## config.mk

```make
export PLATFORM = asap7
export DESIGN_NAME = pile_colonnes
export DESIGN_NICKNAME = d
export VERILOG_FILES = /design/src/rtl/pile_colonnes.sv
export SDC_FILE = /design/constraint.sdc
export NUM_CORES = 1
export LEC_CHECK = 0
export ABC_AREA = 1
export BUFFER_PORTS_ARGS = -buffer_cell BUFx2_ASAP7_75t_R
export CORE_AREA = 2 2 10.2 10.4
export CORNER = WC
export DETAILED_ROUTE_END_ITERATION = 16
export DIE_AREA = 0 0 12.2 12.4
export PLACE_DENSITY = 0.67
export SLEW_MARGIN = 20
export SYNTH_ARGS = -nofsm -noshare
export SYNTH_HDL_FRONTEND = slang
export SYNTH_SLANG_ARGS = --single-unit
```

## constraint.sdc

```tcl
# times in ps, capacitances in fF
create_clock -name clk -period 470 [get_ports clk]
set_input_delay 47 -clock clk [delete_from_list [all_inputs] [get_ports clk]]
set_output_delay 47 -clock clk [all_outputs]
set_load 3 [all_outputs]
```

## src/rtl/pile_colonnes.sv

```systemverilog
// Column-height keeper for Pesanteur: counts landed bricks, runs the timed row clear, scores, latches game over.
// All outputs registered (one-cycle latency from any strobe); no backpressure, strobes are consumed every cycle.
module pile_colonnes #(
    parameter int HAUTEUR_MAX  = 7,
    parameter int DUREE_EFFACE = 4
) (
    input  logic       clk,
    input  logic       reset,
    input  logic       pulse,
    input  logic       PlusGauche,
    input  logic       PlusCentre,
    input  logic       PlusDroite,
    input  logic       Aligne,
    output logic [2:0] hauteurGauche,
    output logic [2:0] hauteurCentre,
    output logic [2:0] hauteurDroite,
    output logic       Effacement,
    output logic       Pret,
    output logic       Perdu,
    output logic [7:0] Score
);

    typedef enum logic [1:0] {JEU, EFFACE, PERDU} etat_t;

    etat_t           etat_q, etat_d;
    logic [2:0][2:0] haut_q, haut_d;
    logic [2:0]      pend_q, pend_d;
    logic [3:0]      cnt_q, cnt_d;
    logic [7:0]      score_q, score_d;
    logic            pulse_q, pulse_d;
    logic            eff_q, eff_d;
    logic            pret_q, pret_d;
    logic            perdu_q, perdu_d;
    logic [2:0]      plus;
    logic            tick;
    logic            debord;
    logic            tous_pleins;

    assign plus = {PlusDroite, PlusCentre, PlusGauche};
    assign tick = pulse & ~pulse_q;

    always_comb begin
        etat_d      = etat_q;
        haut_d      = haut_q;
        pend_d      = pend_q;
        cnt_d       = cnt_q;
        score_d     = score_q;
        pulse_d     = pulse;
        debord      = 1'b0;
        tous_pleins = 1'b1;

        case (etat_q)
            JEU: begin
                for (int i = 0; i < 3; i++) begin
                    if (plus[i]) begin
                        if (haut_q[i] == 3'(HAUTEUR_MAX)) debord = 1'b1;
                        else                              haut_d[i] = haut_q[i] + 3'd1;
                    end
                    if (haut_d[i] == 3'd0) tous_pleins = 1'b0;
                end
                // Overflow wins over a same-cycle Aligne
                if (debord) begin
                    etat_d = PERDU;
                end else if (Aligne && tous_pleins) begin
                    etat_d = EFFACE;
                    cnt_d  = 4'(DUREE_EFFACE);
                    pend_d = 3'b000;
                end
            end
            EFFACE: begin
                pend_d = pend_q | plus;
                if (tick) begin
                    if (cnt_q == 4'd1) begin
                        // Every height is >=1 here, guaranteed by the entry check
                        for (int i = 0; i < 3; i++)
                            haut_d[i] = haut_q[i] - 3'd1 + {2'b00, pend_d[i]};
                        pend_d  = 3'b000;
                        cnt_d   = 4'd0;
                        score_d = (score_q == 8'hFF) ? score_q : score_q + 8'd1;
                        etat_d  = JEU;
                    end else begin
                        cnt_d = cnt_q - 4'd1;
                    end
                end
            end
            default: ;
        endcase

        eff_d   = (etat_d == EFFACE);
        pret_d  = (etat_d == JEU);
        perdu_d = (etat_d == PERDU);
    end

    always_ff @(posedge clk) begin
        if (reset) begin
            etat_q  <= JEU;
            haut_q  <= '0;
            pend_q  <= '0;
            cnt_q   <= '0;
            score_q <= '0;
            pulse_q <= 1'b0;
            eff_q   <= 1'b0;
            pret_q  <= 1'b1;
            perdu_q <= 1'b0;
        end else begin
            etat_q  <= etat_d;
            haut_q  <= haut_d;
            pend_q  <= pend_d;
            cnt_q   <= cnt_d;
            score_q <= score_d;
            pulse_q <= pulse_d;
            eff_q   <= eff_d;
            pret_q  <= pret_d;
            perdu_q <= perdu_d;
        end
    end

    assign hauteurGauche = haut_q[0];
    assign hauteurCentre = haut_q[1];
    assign hauteurDroite = haut_q[2];
    assign Effacement    = eff_q;
    assign Pret          = pret_q;
    assign Perdu         = perdu_q;
    assign Score         = score_q;

endmodule

```

==> results of run 1 <==
## registers in the layout, summed over array words and instances, names as in the netlist
name           flops
pend_q             3
cnt_q              4
Score              8
Pret               1
pulse_q            1
Perdu              1
Effacement         1
hauteurGauche      3
hauteurDroite      3
hauteurCentre      3
etat_q             2
## power by group
group	switching [W]	internal [W]
clock	0.0000191	0.0000115
combinational	0.0000243	0.0000161
sequential	0.00000350	0.0000640
total	0.0000469	0.0000916
## layout make-up
type	count	area [um2]
clock buffers	6	0.481
fillers	367	31.6
inverters	42	2.14
multi-input cells	179	18.7
flip-flops and latches	30	8.75
well taps	60	1.75
repair buffers	30	2.19
## worst register-to-register path: stages (launching register included)
cell	delay (ps)
DFFHQNx1	115
INVx8	25
NOR2x2	22
INVx3	34
NOR2x2	55
INVx1	36
AOI21x1	60
NAND2x1	29
AOI21x1	20
## stage by stage
stage               instance area, um2  cells
global route                      34.0    347
floorplan                         30.7    259
global placement                  33.4    340
detailed placement                33.4    340
finish                            34.0    347
CTS                               33.9    346
## cell families after synthesis
family                    synth area share
AOI/OAI and AO/OA                    0.247
xor gates and xnor gates            0.0262
buffers and inverters                0.106
DFF                                  0.285
and+or+nand+nor                      0.336
## routing by layer
metal	vias up	part of all wire	global-route usage
M1	884	-	-
M2	1095	0.43	0.100
M3	86	0.46	0.0840
M4	14	0.082	0.0220
M5	0	0.022	0.0114
M6	0	0	0
M7	-	0	0
## cells in the final DEF, fill, tap and decap left out, drive strengths merged
cell    instances
DFFHQN         30
INV            42
OA21           12
OR4             2
XOR2            5
NAND3           4
AO21           14
AND4            2
OR2             1
AND3           11
OA211           1
NOR3            2
OR3             5
OAI21          19
AOI211          1
OAI22           1
NOR2           33
AOI21          20
BUF            36
AOI22           1
NAND2          31
AND2           14
## path summary, 6_finish.rpt
check | to | slack, ps | cells after the start
worst max-delay path | Score[1] | 52 | 8
worst min-delay path | pulse_q | 32 | 3
worst max register to register | Score[1] | 52 | 8
worst min register to register | Score[4] | 99 | 2
==> impl_results.md, run 1 <==
* M2 WL at 233 um
* Fraction of layout cells with a size suffix above 1 at 0.307
* Final Max Tran Viols at 0
* Routed WL at 537 um
* CP startpoint kind: flip-flop
* #FFs+latches synth at 30
* Max stage delay on crit path at 115 ps
* RePlAce Congestion at 0.556
* CP startpoint: etat_q[1]
* Clk pin slew, worst setup/hold paths at 40 ps
* DIE AREA at 151 um2
* Hold Startpoint: pulse
* Synth Cell Area at 30.7 um2
* Crit. End Element: flip-flop
* Worst Slack Setup Final at 52.1 ps
* Worst Hold Class: in2reg
* Clock Path Buffers at 2
* Ys async rst share at 0
* WL per Instance at 1.55 um
* DR DRC count at 0
* Minimum clock period after layout at 418 ps
* Unrepaired setup endpoints after global routing: no
* WHS at 31.9 ps
* Post-CTS sizing at 0
* H-tree lvl count at 2
* # diodes at 0
* Initial Utilization at 0.467
* Worst-path cell chain: INVx8, NOR2x2, INVx3, NOR2x2, INVx1, AOI21x1, NAND2x1, AOI21x1
* Total CTS buffers at 5
* WP data required at 521 ps
* Largest net degree at the start of global routing at 16
* Peak VDD IR at 0.941 mV
* Ports at 27
* Synth unique cells at 34
* # Post-CTS Setup Buffers at 0
* Max-cap viol count at 0
* Syn Inst Count at 259
* Number of global-route vias before repair at 1932
* Post-place setup slack at 56.5 ps
* Worst r2r src: etat_q[1]
* Final #Nets at 295
* Routed wl M4 at 44 um
* PortBufs at 26
* Final Cycle Share at 0.889
* Pwr dens at 4090 nW/um2
* Predominant post-synthesis flop cell: DFFHQNx1
* Final Util at 0.518
* GRT Util Overall at 0.0446
* Syn_area_per_cell at 0.118 um2
* Final setup TNS at 0 ps
* Delay-heaviest family, CP: flip-flops
* Detailed Place HPWL at 417 um
* Worst relative slew slack at 0.328
* Count leader, synth: INVx1
* F_max at 2390 MHz
* Clock tree root driver cell: BUFx2
* Core area at 65.6 um2
* Clock Latency Late Sink at 74 ps
* Worst Tran Pin Value at 215 ps
* Total grt overflow at 0
* Yosys top cell area share at 0.285
* Critical-path maximum fanout at 13
* Num rows at 30
* Final setup fails at 0
* Outcome: complete, no violations
* Static Leak at 430 nW
* Die H at 12.4 um
* Clock skew at 7.18 ps
* Hold buffers post-CTS at 0
* M3 Wirelength at 246 um
* CP max stage cell: DFFHQNx1
* Syn. warnings at 1
* Sequential share of the synthesized area at 0.285
* Initial DRC Count at 66
* Synth area leaders: DFFHQNx1, NAND2x1, NOR2x1, AOI21x1, OAI21x1
* CP Buf/Inv Count at 3
* Final Hold Fails at 0
* Via Count at 2079
* Clk sink count at 30
* Post-synth top cells: INVx1, NAND2x1, DFFHQNx1
* Syn_nets at 266
* Crit path kind: reg2reg
* First-pass GRT wire length at 881 um
* 1st-pass router iterations at 2
* ANT nets after route at 0
* CTS tree: built
* Critical path arrival at 468 ps
* Die Span X at 12.2 um
* Cell taking the most area after synthesis: DFFHQNx1
* Area grow syn2layout at 10.8%
* Power consumption at 0.000139 W
* Routed vias/inst at 5.99
Note: power is estimated with default switching activity, not from simulation.
==> inputs of run 2 (changes only) <==
--- a/config.mk
+++ b/config.mk
@@ -5,13 +5,13 @@
 export SDC_FILE = /design/constraint.sdc
 export NUM_CORES = 1
 export LEC_CHECK = 0
-export ABC_AREA = 1
+export ABC_AREA = 0
 export BUFFER_PORTS_ARGS = -buffer_cell BUFx2_ASAP7_75t_R
-export CORE_AREA = 2 2 10.2 10.4
+export CORE_AREA = 2 2 9 9.2
 export CORNER = WC
 export DETAILED_ROUTE_END_ITERATION = 16
-export DIE_AREA = 0 0 12.2 12.4
-export PLACE_DENSITY = 0.67
+export DIE_AREA = 0 0 11 11.2
+export PLACE_DENSITY = 0.79
 export SLEW_MARGIN = 20
 export SYNTH_ARGS = -nofsm -noshare
 export SYNTH_HDL_FRONTEND = slang
==> run 2 against run 1 <==
Net effect: sequential power rose by 3.4%; wire length fell by 2.8%; combinational power fell by 8.4%; clock skew rose by 0.26 ps; clock power rose by 32%.
==> impl_results.md, run 2 <==
* 1st-pass router iterations at 4 (was 2)
* Worst Hold Class: in2reg (unchanged)
* Synth Cell Area at 27.0 um2 (was 30.7 um2)
* Register area at 8.75 um2 (unchanged)
* CP startpoint kind: flip-flop (unchanged)
* Area grow syn2layout at 12.3% (was 10.8%)
* Sequential share of power at 0.474 (was 0.487)
* Num rows at 26 (was 30)
* # diodes at 0 (unchanged)
* M2 Use GR at 0.104 (was 0.100)
* Critical-path maximum fanout at 8 (was 13)
* Finished Cell Area at 30.3 um2 (was 34.0 um2)
* Max-cap viol count at 0 (unchanged)
* Ports at 27 (unchanged)
* Syn. warnings at 1 (unchanged)
* Comb power frac at 0.253 (was 0.293)
* Power consumption at 0.000148 W (was 0.000139 W)
* #FFs+latches synth at 30 (unchanged)
* Clock tree root driver cell: BUFx2 (unchanged)
* Initial Utilization at 0.556 (was 0.467)
* Final Cycle Share at 0.833 (was 0.889)
* Total grt overflow at 0 (unchanged)
* Critical path arrival at 447 ps (was 468 ps)
* Final Hold Fails at 0 (unchanged)
* WHS at 12.3 ps (was 31.9 ps)
* Hold Startpoint: reset (was pulse)
* CTS tree: built (unchanged)
* Clk sink count at 30 (unchanged)
* Clock Latency Late Sink at 76 ps (was 74 ps)
* Hold buffers post-CTS at 1 (was 0)
* Crit. End Element: flip-flop (unchanged)
* M2 WL at 184 um (was 233 um)
* Post-synth top cells: DFFHQNx1, INVx1, AND2x2 (was INVx1, NAND2x1, DFFHQNx1)
* Pwr dens at 4870 nW/um2 (was 4090 nW/um2)
* Filler Cells Inserted at 281 (was 367)
* Unrepaired setup endpoints after global routing: no (unchanged)
* Synth unique cells at 37 (was 34)
* Synth area leaders: DFFHQNx1, AND2x2, AND3x1, NAND2x1, AO21x1 (was DFFHQNx1, NAND2x1, NOR2x1, AOI21x1, OAI21x1)
* Post-DP Area at 29.5 um2 (was 33.4 um2)
* M3 Use GR at 0.110 (was 0.0840)
* CP startpoint: etat_q[1] (unchanged)
* Crit path kind: reg2reg (unchanged)
* Final Max Tran Viols at 0 (unchanged)
* Syn Inst Count at 222 (was 259)
* Routed WL at 522 um (was 537 um)
* F_max at 2550 MHz (was 2390 MHz)
* Detailed Place HPWL at 406 um (was 417 um)
* Worst relative slew slack at 0.640 (was 0.328)
* Count leader, synth: DFFHQNx1 (was INVx1)
* DR DRC count at 0 (unchanged)
* Multi-input gate area at 15.6 um2 (was 18.7 um2)
* Routed vias/inst at 6.92 (was 5.99)
* Final setup TNS at 0 ps (unchanged)
* Worst r2r src: etat_q[1] (unchanged)
* WP data required at 525 ps (was 521 ps)
* Number of global-route vias before repair at 1896 (was 1932)
* First-pass GRT wire length at 867 um (was 881 um)
* Yosys top cell area share at 0.324 (was 0.285)
* Largest net degree at the start of global routing at 12 (was 16)
* Static Leak at 383 nW (was 430 nW)
* # Post-CTS Setup Buffers at 0 (unchanged)
* Most frequent cells in the layout: BUFx2, DFFHQNx1, INVx1 (was BUFx2, INVx1, NAND2x1)
* Clk pin slew, worst setup/hold paths at 46 ps (was 40 ps)
* Worst Tran Pin Value at 115 ps (was 215 ps)
* Placed Instances at 289 (was 340)
* Die Span X at 11 um (was 12.2 um)
* Busiest grt layer: M3 (was M2)
* M4 Resource Use GR at 0.0229 (was 0.0220)
* Sw Ratio at 0.305 (was 0.338)
* Minimum clock period after layout at 392 ps (was 418 ps)
* Routed wl M4 at 52 um (was 44 um)
* Predominant post-synthesis flop cell: DFFHQNx1 (unchanged)
* Clock Path Buffers at 2 (unchanged)
* Total CTS buffers at 5 (unchanged)
* Die H at 11.2 um (was 12.4 um)
* Post-CTS sizing at 0 (unchanged)
* Peak VDD IR at 0.993 mV (was 0.941 mV)
* Sequential share of the synthesized area at 0.324 (was 0.285)
* Cell taking the most area after synthesis: DFFHQNx1 (unchanged)
* Clock share of power at 0.274 (was 0.221)
* Fraction of layout cells with a size suffix above 1 at 0.366 (was 0.307)
* Outcome: complete, no violations (unchanged)
* Syn_area_per_cell at 0.122 um2 (was 0.118 um2)
* Fin cells at 298 (was 347)
* GRT Util Overall at 0.0535 (was 0.0446)
* ANT nets after route at 0 (unchanged)
* Final #Nets at 252 (was 295)
* DIE AREA at 123 um2 (was 151 um2)
* PortBufs at 26 (unchanged)
* Core area at 48.5 um2 (was 65.6 um2)
* Max reg flops at 8 (unchanged)
* RePlAce Congestion at 0.529 (was 0.556)
* Via Count at 2061 (was 2079)
* Max stage delay on crit path at 119 ps (was 115 ps)
* NetSw at 0.0000450 W (was 0.0000469 W)
* Ys async rst share at 0 (unchanged)
* H-tree lvl count at 2 (unchanged)
* Clock skew at 7.44 ps (was 7.18 ps)
* Int Pwr at 0.000102 W (was 0.0000916 W)
* M3 Wirelength at 264 um (was 246 um)
* CP max stage cell: DFFHQNx1 (unchanged)
* Worst-path cell chain: INVx1, OR4x1, NOR2x1, AO221x1, OA211x2 (was INVx8, NOR2x2, INVx3, NOR2x2, INVx1, AOI21x1, NAND2x1, AOI21x1)
* WL per Instance at 1.75 um (was 1.55 um)
* Final setup fails at 0 (unchanged)
* Syn_nets at 229 (was 266)
* Initial DRC Count at 59 (was 66)
* Commonest non-fill, non-tap cell in the layout: BUFx2 (unchanged)
-- run 2: cell types whose count changed in the layout (fill, tap and decap cells not counted), sizes merged, moves of 5 or more --
cell   change
OR4        +5
XOR2       -5
AND3       +5
AO32       +6
OA211      +8
INV       -12
NAND2     -15
AOI21     -17
OAI21     -12
NOR2      -27
-- run 2: path summary, 6_finish.rpt --
check        slack (ps)                to  cells after the start
min                  12          Score[5]                      2
max reg2reg          78  hauteurDroite[2]                      5
min reg2reg          93          Score[5]                      1
max                  78  hauteurDroite[2]                      5
-- run 2: cell type report --
| cell class | instances | share of cell area |
|---|---|---|
| clock buffers | 8 | 0.0250 |
| inverters | 30 | 0.0453 |
| multi-input cells | 146 | 0.514 |
| flip-flops and latches | 30 | 0.289 |
| well taps | 52 | 0.0501 |
| repair buffers | 32 | 0.0770 |
-- run 2: power groups by stage --
stage / combinational, W / sequential, W / clock (W)
CTS: 0.0000373 / 0.0000699 / 0.0000408
detailed placement: 0.0000371 / 0.0000724 / 0
floorplan: 0.0000339 / 0.0000709 / 0
global route: 0.0000391 / 0.0000703 / 0.0000428
global placement: 0.0000370 / 0.0000724 / 0
finish: 0.0000373 / 0.0000699 / 0.0000404
-- run 2: metrics by stage --
stage	utilization	worst slack, ps
floorplan	-	88.1
global placement	0.607	81.6
detailed placement	0.607	84.8
CTS	0.624	78.5
global route	0.624	61.2
finish	0.624	78.5
-- run 2: kinds of logic (layout without fill, tap and decap cells) --
| kind of cell | count (synthesis) | after routing | synth area share |
|---|---|---|---|
| and+or+nand+nor | 79 | 79 | 0.277 |
| AOI/OAI and AO/OA | 65 | 65 | 0.288 |
| buffers and inverters | 46 | 70 | 0.0989 |
| DFF | 30 | 30 | 0.324 |
| xor gates and xnor gates | 2 | 2 | 0.0124 |
-- run 2: critical path: cells and delay by family (launching register included) --
family                 cells  cell delay [ps]
flip-flops                 1              119
AND/OR/NAND/NOR            2              104
AO/OA/AOI/OAI              2               82
buffers and inverters      1               67
-- run 2: metal layers --
metal | part of all wire | vias up
M5 | 0.040 | 0
M3 | 0.51 | 116
M2 | 0.35 | 1096
M6 | 0 | 0
M7 | 0 | -
M1 | - | 826
M4 | 0.10 | 23
==> inputs of run 3 (changes only) <==
==> constraint.sdc (replaced) <==
# times in ps, capacitances in fF
create_clock -name clk -period 405 [get_ports clk]
set_input_delay 40.5 -clock clk [delete_from_list [all_inputs] [get_ports clk]]
set_output_delay 40.5 -clock clk [all_outputs]
set_load 3 [all_outputs]
==> run 3 against run 2 <==
Net effect: core utilization rose by 1.8 points; sequential cell count did not move; first-iteration DRC count fell by 51%; sequential share of layout area fell by 0.82 points; critical path depth rose by 1; die area did not move; design area rose by 2.9%; clock power rose by 64%; combinational power rose by 22%; clock skew fell by 0.14 ps.
==> impl_results.md, run 3 (same netlist as run 2, synthesis figures left out) <==
* Clk sink count at 30 (unchanged)
* Total grt overflow at 0 (unchanged)
* Cells on worst reg2reg path at 6 (was 5)
* Hold depth at 3 (was 2)
* CTS tree: built (unchanged)
* Worst relative slew slack at 0.592 (was 0.640)
* Max-cap viol count at 0 (unchanged)
* Clock tree root driver cell: BUFx2 (unchanged)
* Die H at 11.2 um (unchanged)
* Final Hold Fails at 0 (unchanged)
* WL per Instance at 1.73 um (was 1.75 um)
* Initial DRC Count at 29 (was 59)
* M3 Wirelength at 268 um (was 264 um)
* Filler Cells Inserted at 265 (was 281)
* GRT Util Overall at 0.0531 (was 0.0535)
* Ports at 27 (unchanged)
* Crit. End Element: flip-flop (unchanged)
* Clock skew at 7.30 ps (was 7.44 ps)
* Static Leak at 402 nW (was 383 nW)
* Worst Slack Setup Final at 21.9 ps (was 78.5 ps)
* Post-DP Area at 30.0 um2 (was 29.5 um2)
* ANT nets after route at 0 (unchanged)
* Routed wl M4 at 45 um (was 52 um)
* Max reg flops at 8 (unchanged)
* Placed Instances at 296 (was 289)
* Fin cells at 305 (was 298)
* # diodes at 0 (unchanged)
* Max stage delay on crit path at 115 ps (was 119 ps)
* Routed WL at 527 um (was 522 um)
* WHS Endpoint: hauteurDroite[0] (was Score[5])
* Post-CTS sizing at 0 (unchanged)
* Finished Cell Area at 31.2 um2 (was 30.3 um2)
* Peak VDD IR at 1.60 mV (was 0.993 mV)
* Hold Startpoint: PlusDroite (was reset)
* Num rows at 26 (unchanged)
* DR DRC count at 0 (unchanged)
* Clock Path Buffers at 2 (unchanged)
* Final Max Tran Viols at 0 (unchanged)
* WP data required at 482 ps (was 525 ps)
* DIE AREA at 123 um2 (unchanged)
* Core area at 48.5 um2 (unchanged)
* Routed vias/inst at 6.78 (was 6.92)
* Final setup TNS at 0 ps (unchanged)
* Minimum clock period after layout at 383 ps (was 392 ps)
* Outcome: complete, no violations (unchanged)
* Clk pin slew, worst setup/hold paths at 48 ps (was 46 ps)
* Critical path arrival at 460 ps (was 447 ps)
* Crit path kind: reg2reg (unchanged)
* Final setup fails at 0 (unchanged)
* M2 WL at 196 um (was 184 um)
* Worst r2r dst: hauteurGauche[1] (was hauteurDroite[2])
* CP max stage cell: DFFHQNx1 (unchanged)
* Final Util at 0.642 (was 0.624)
* Worst Hold Class: in2reg (unchanged)
* Worst r2r src: etat_q[1] (unchanged)
* CP dominant cell by count: AO21x1
* Worst R2R Setup Slack at 22 ps (was 78 ps)
* CP startpoint kind: flip-flop (unchanged)
* Final #Nets at 259 (was 252)
* Critical-path maximum fanout at 7 (was 8)
* Die Span X at 11 um (unchanged)
* Detailed Place HPWL at 411 um (was 406 um)
* Fraction of layout cells with a size suffix above 1 at 0.383 (was 0.366)
* F_max at 2610 MHz (was 2550 MHz)
* Commonest non-fill, non-tap cell in the layout: BUFx2 (unchanged)
* Worst-path cell chain: INVx1, BUFx2, OA211x2, AO21x1, AO21x1, AO32x1 (was INVx1, OR4x1, NOR2x1, AO221x1, OA211x2)
* Initial Utilization at 0.556 (unchanged)
* PortBufs at 26 (unchanged)
* Clock Latency Late Sink at 77 ps (was 76 ps)
* Number of global-route vias before repair at 1919 (was 1896)
* Unrepaired setup endpoints after global routing: no (unchanged)
* Worst Tran Pin Value at 130 ps (was 115 ps)
* H-tree lvl count at 2 (unchanged)
* Post-place setup slack at 28.6 ps (was 84.8 ps)
* 1st-pass router iterations at 3 (was 4)
* Area grow syn2layout at 15.6% (was 12.3%)
* Most frequent cells in the layout: BUFx2, DFFHQNx1, INVx1 (unchanged)
* Total CTS buffers at 5 (unchanged)
* RePlAce Congestion at 0.537 (was 0.529)
* Largest net degree at the start of global routing at 13 (was 12)
* Via Count at 2069 (was 2061)
* Pwr dens at 6150 nW/um2 (was 4870 nW/um2)
* Top sig layer: M5 (unchanged)
* First-pass GRT wire length at 862 um (was 867 um)
* Final Cycle Share at 0.946 (was 0.833)
run 3: cell types whose count changed in the layout (fill, tap and decap cells not counted):
cell | before | now
BUFx2 | 38 | 43
BUFx24 | 0 | 1
BUFx3 | 0 | 1
run 3: per-stage QoR:
stage | power [W] | hold WS [ps]
after floorplan | 0.000122 | 51.5
after global placement | 0.000128 | 82.1
after detailed placement | 0.000128 | 83.0
after CTS | 0.000192 | 14.8
after global routing | 0.000196 | 14.9
final | 0.000192 | 15.4
run 3: per-layer routing:
| layer | up-vias | GRT usage |
|---|---|---|
| M7 | - | 0 |
| M6 | 0 | 0 |
| M5 | 0 | 0.0182 |
| M4 | 23 | 0.0232 |
| M3 | 104 | 0.109 |
| M2 | 1102 | 0.107 |
| M1 | 840 | - |
run 3: where the power goes:
part,switching (W),internal [W]
logic,0.0000244,0.0000209
registers,0.00000450,0.0000754
clock network,0.0000254,0.0000407
total,0.0000543,0.000137
run 3: timing repair:
action / CTS / global route
setup buffers: 0 / 0
endpoints found under the hold margin: 1 / 0
hold buffers: 1 / 0
run 3: final cells by class:
cell class	instances	area (um2)	area share
Inverter	30	1.37	0.0440
Timing Repair Buffer	39	2.86	0.0917
Clock buffer	8	1.12	0.0360
Tap cell	52	1.52	0.0486
Multi-Input combinational cell	146	15.6	0.499
Sequential cell	30	8.75	0.281
run 3: worst max-delay path, delay by kind of cell (launching register included):
family | cells | cell delay, ps
compound gates | 4 | 162
buf+inv | 2 | 106
flops | 1 | 115
run 3: how the worst max path moves through the flow:
stage | startpoint | end | cells past startpoint
5_1_grt | etat_q[0] | cnt_q[3] | 6
3_3_place_gp | Score[4] | Score[4] | 5
3_5_place_dp | etat_q[1] | hauteurGauche[1] | 6
4_1_cts | etat_q[1] | hauteurGauche[1] | 6
2_1_floorplan | hauteurDroite[2] | Effacement | 6
6_report | etat_q[1] | hauteurGauche[1] | 6
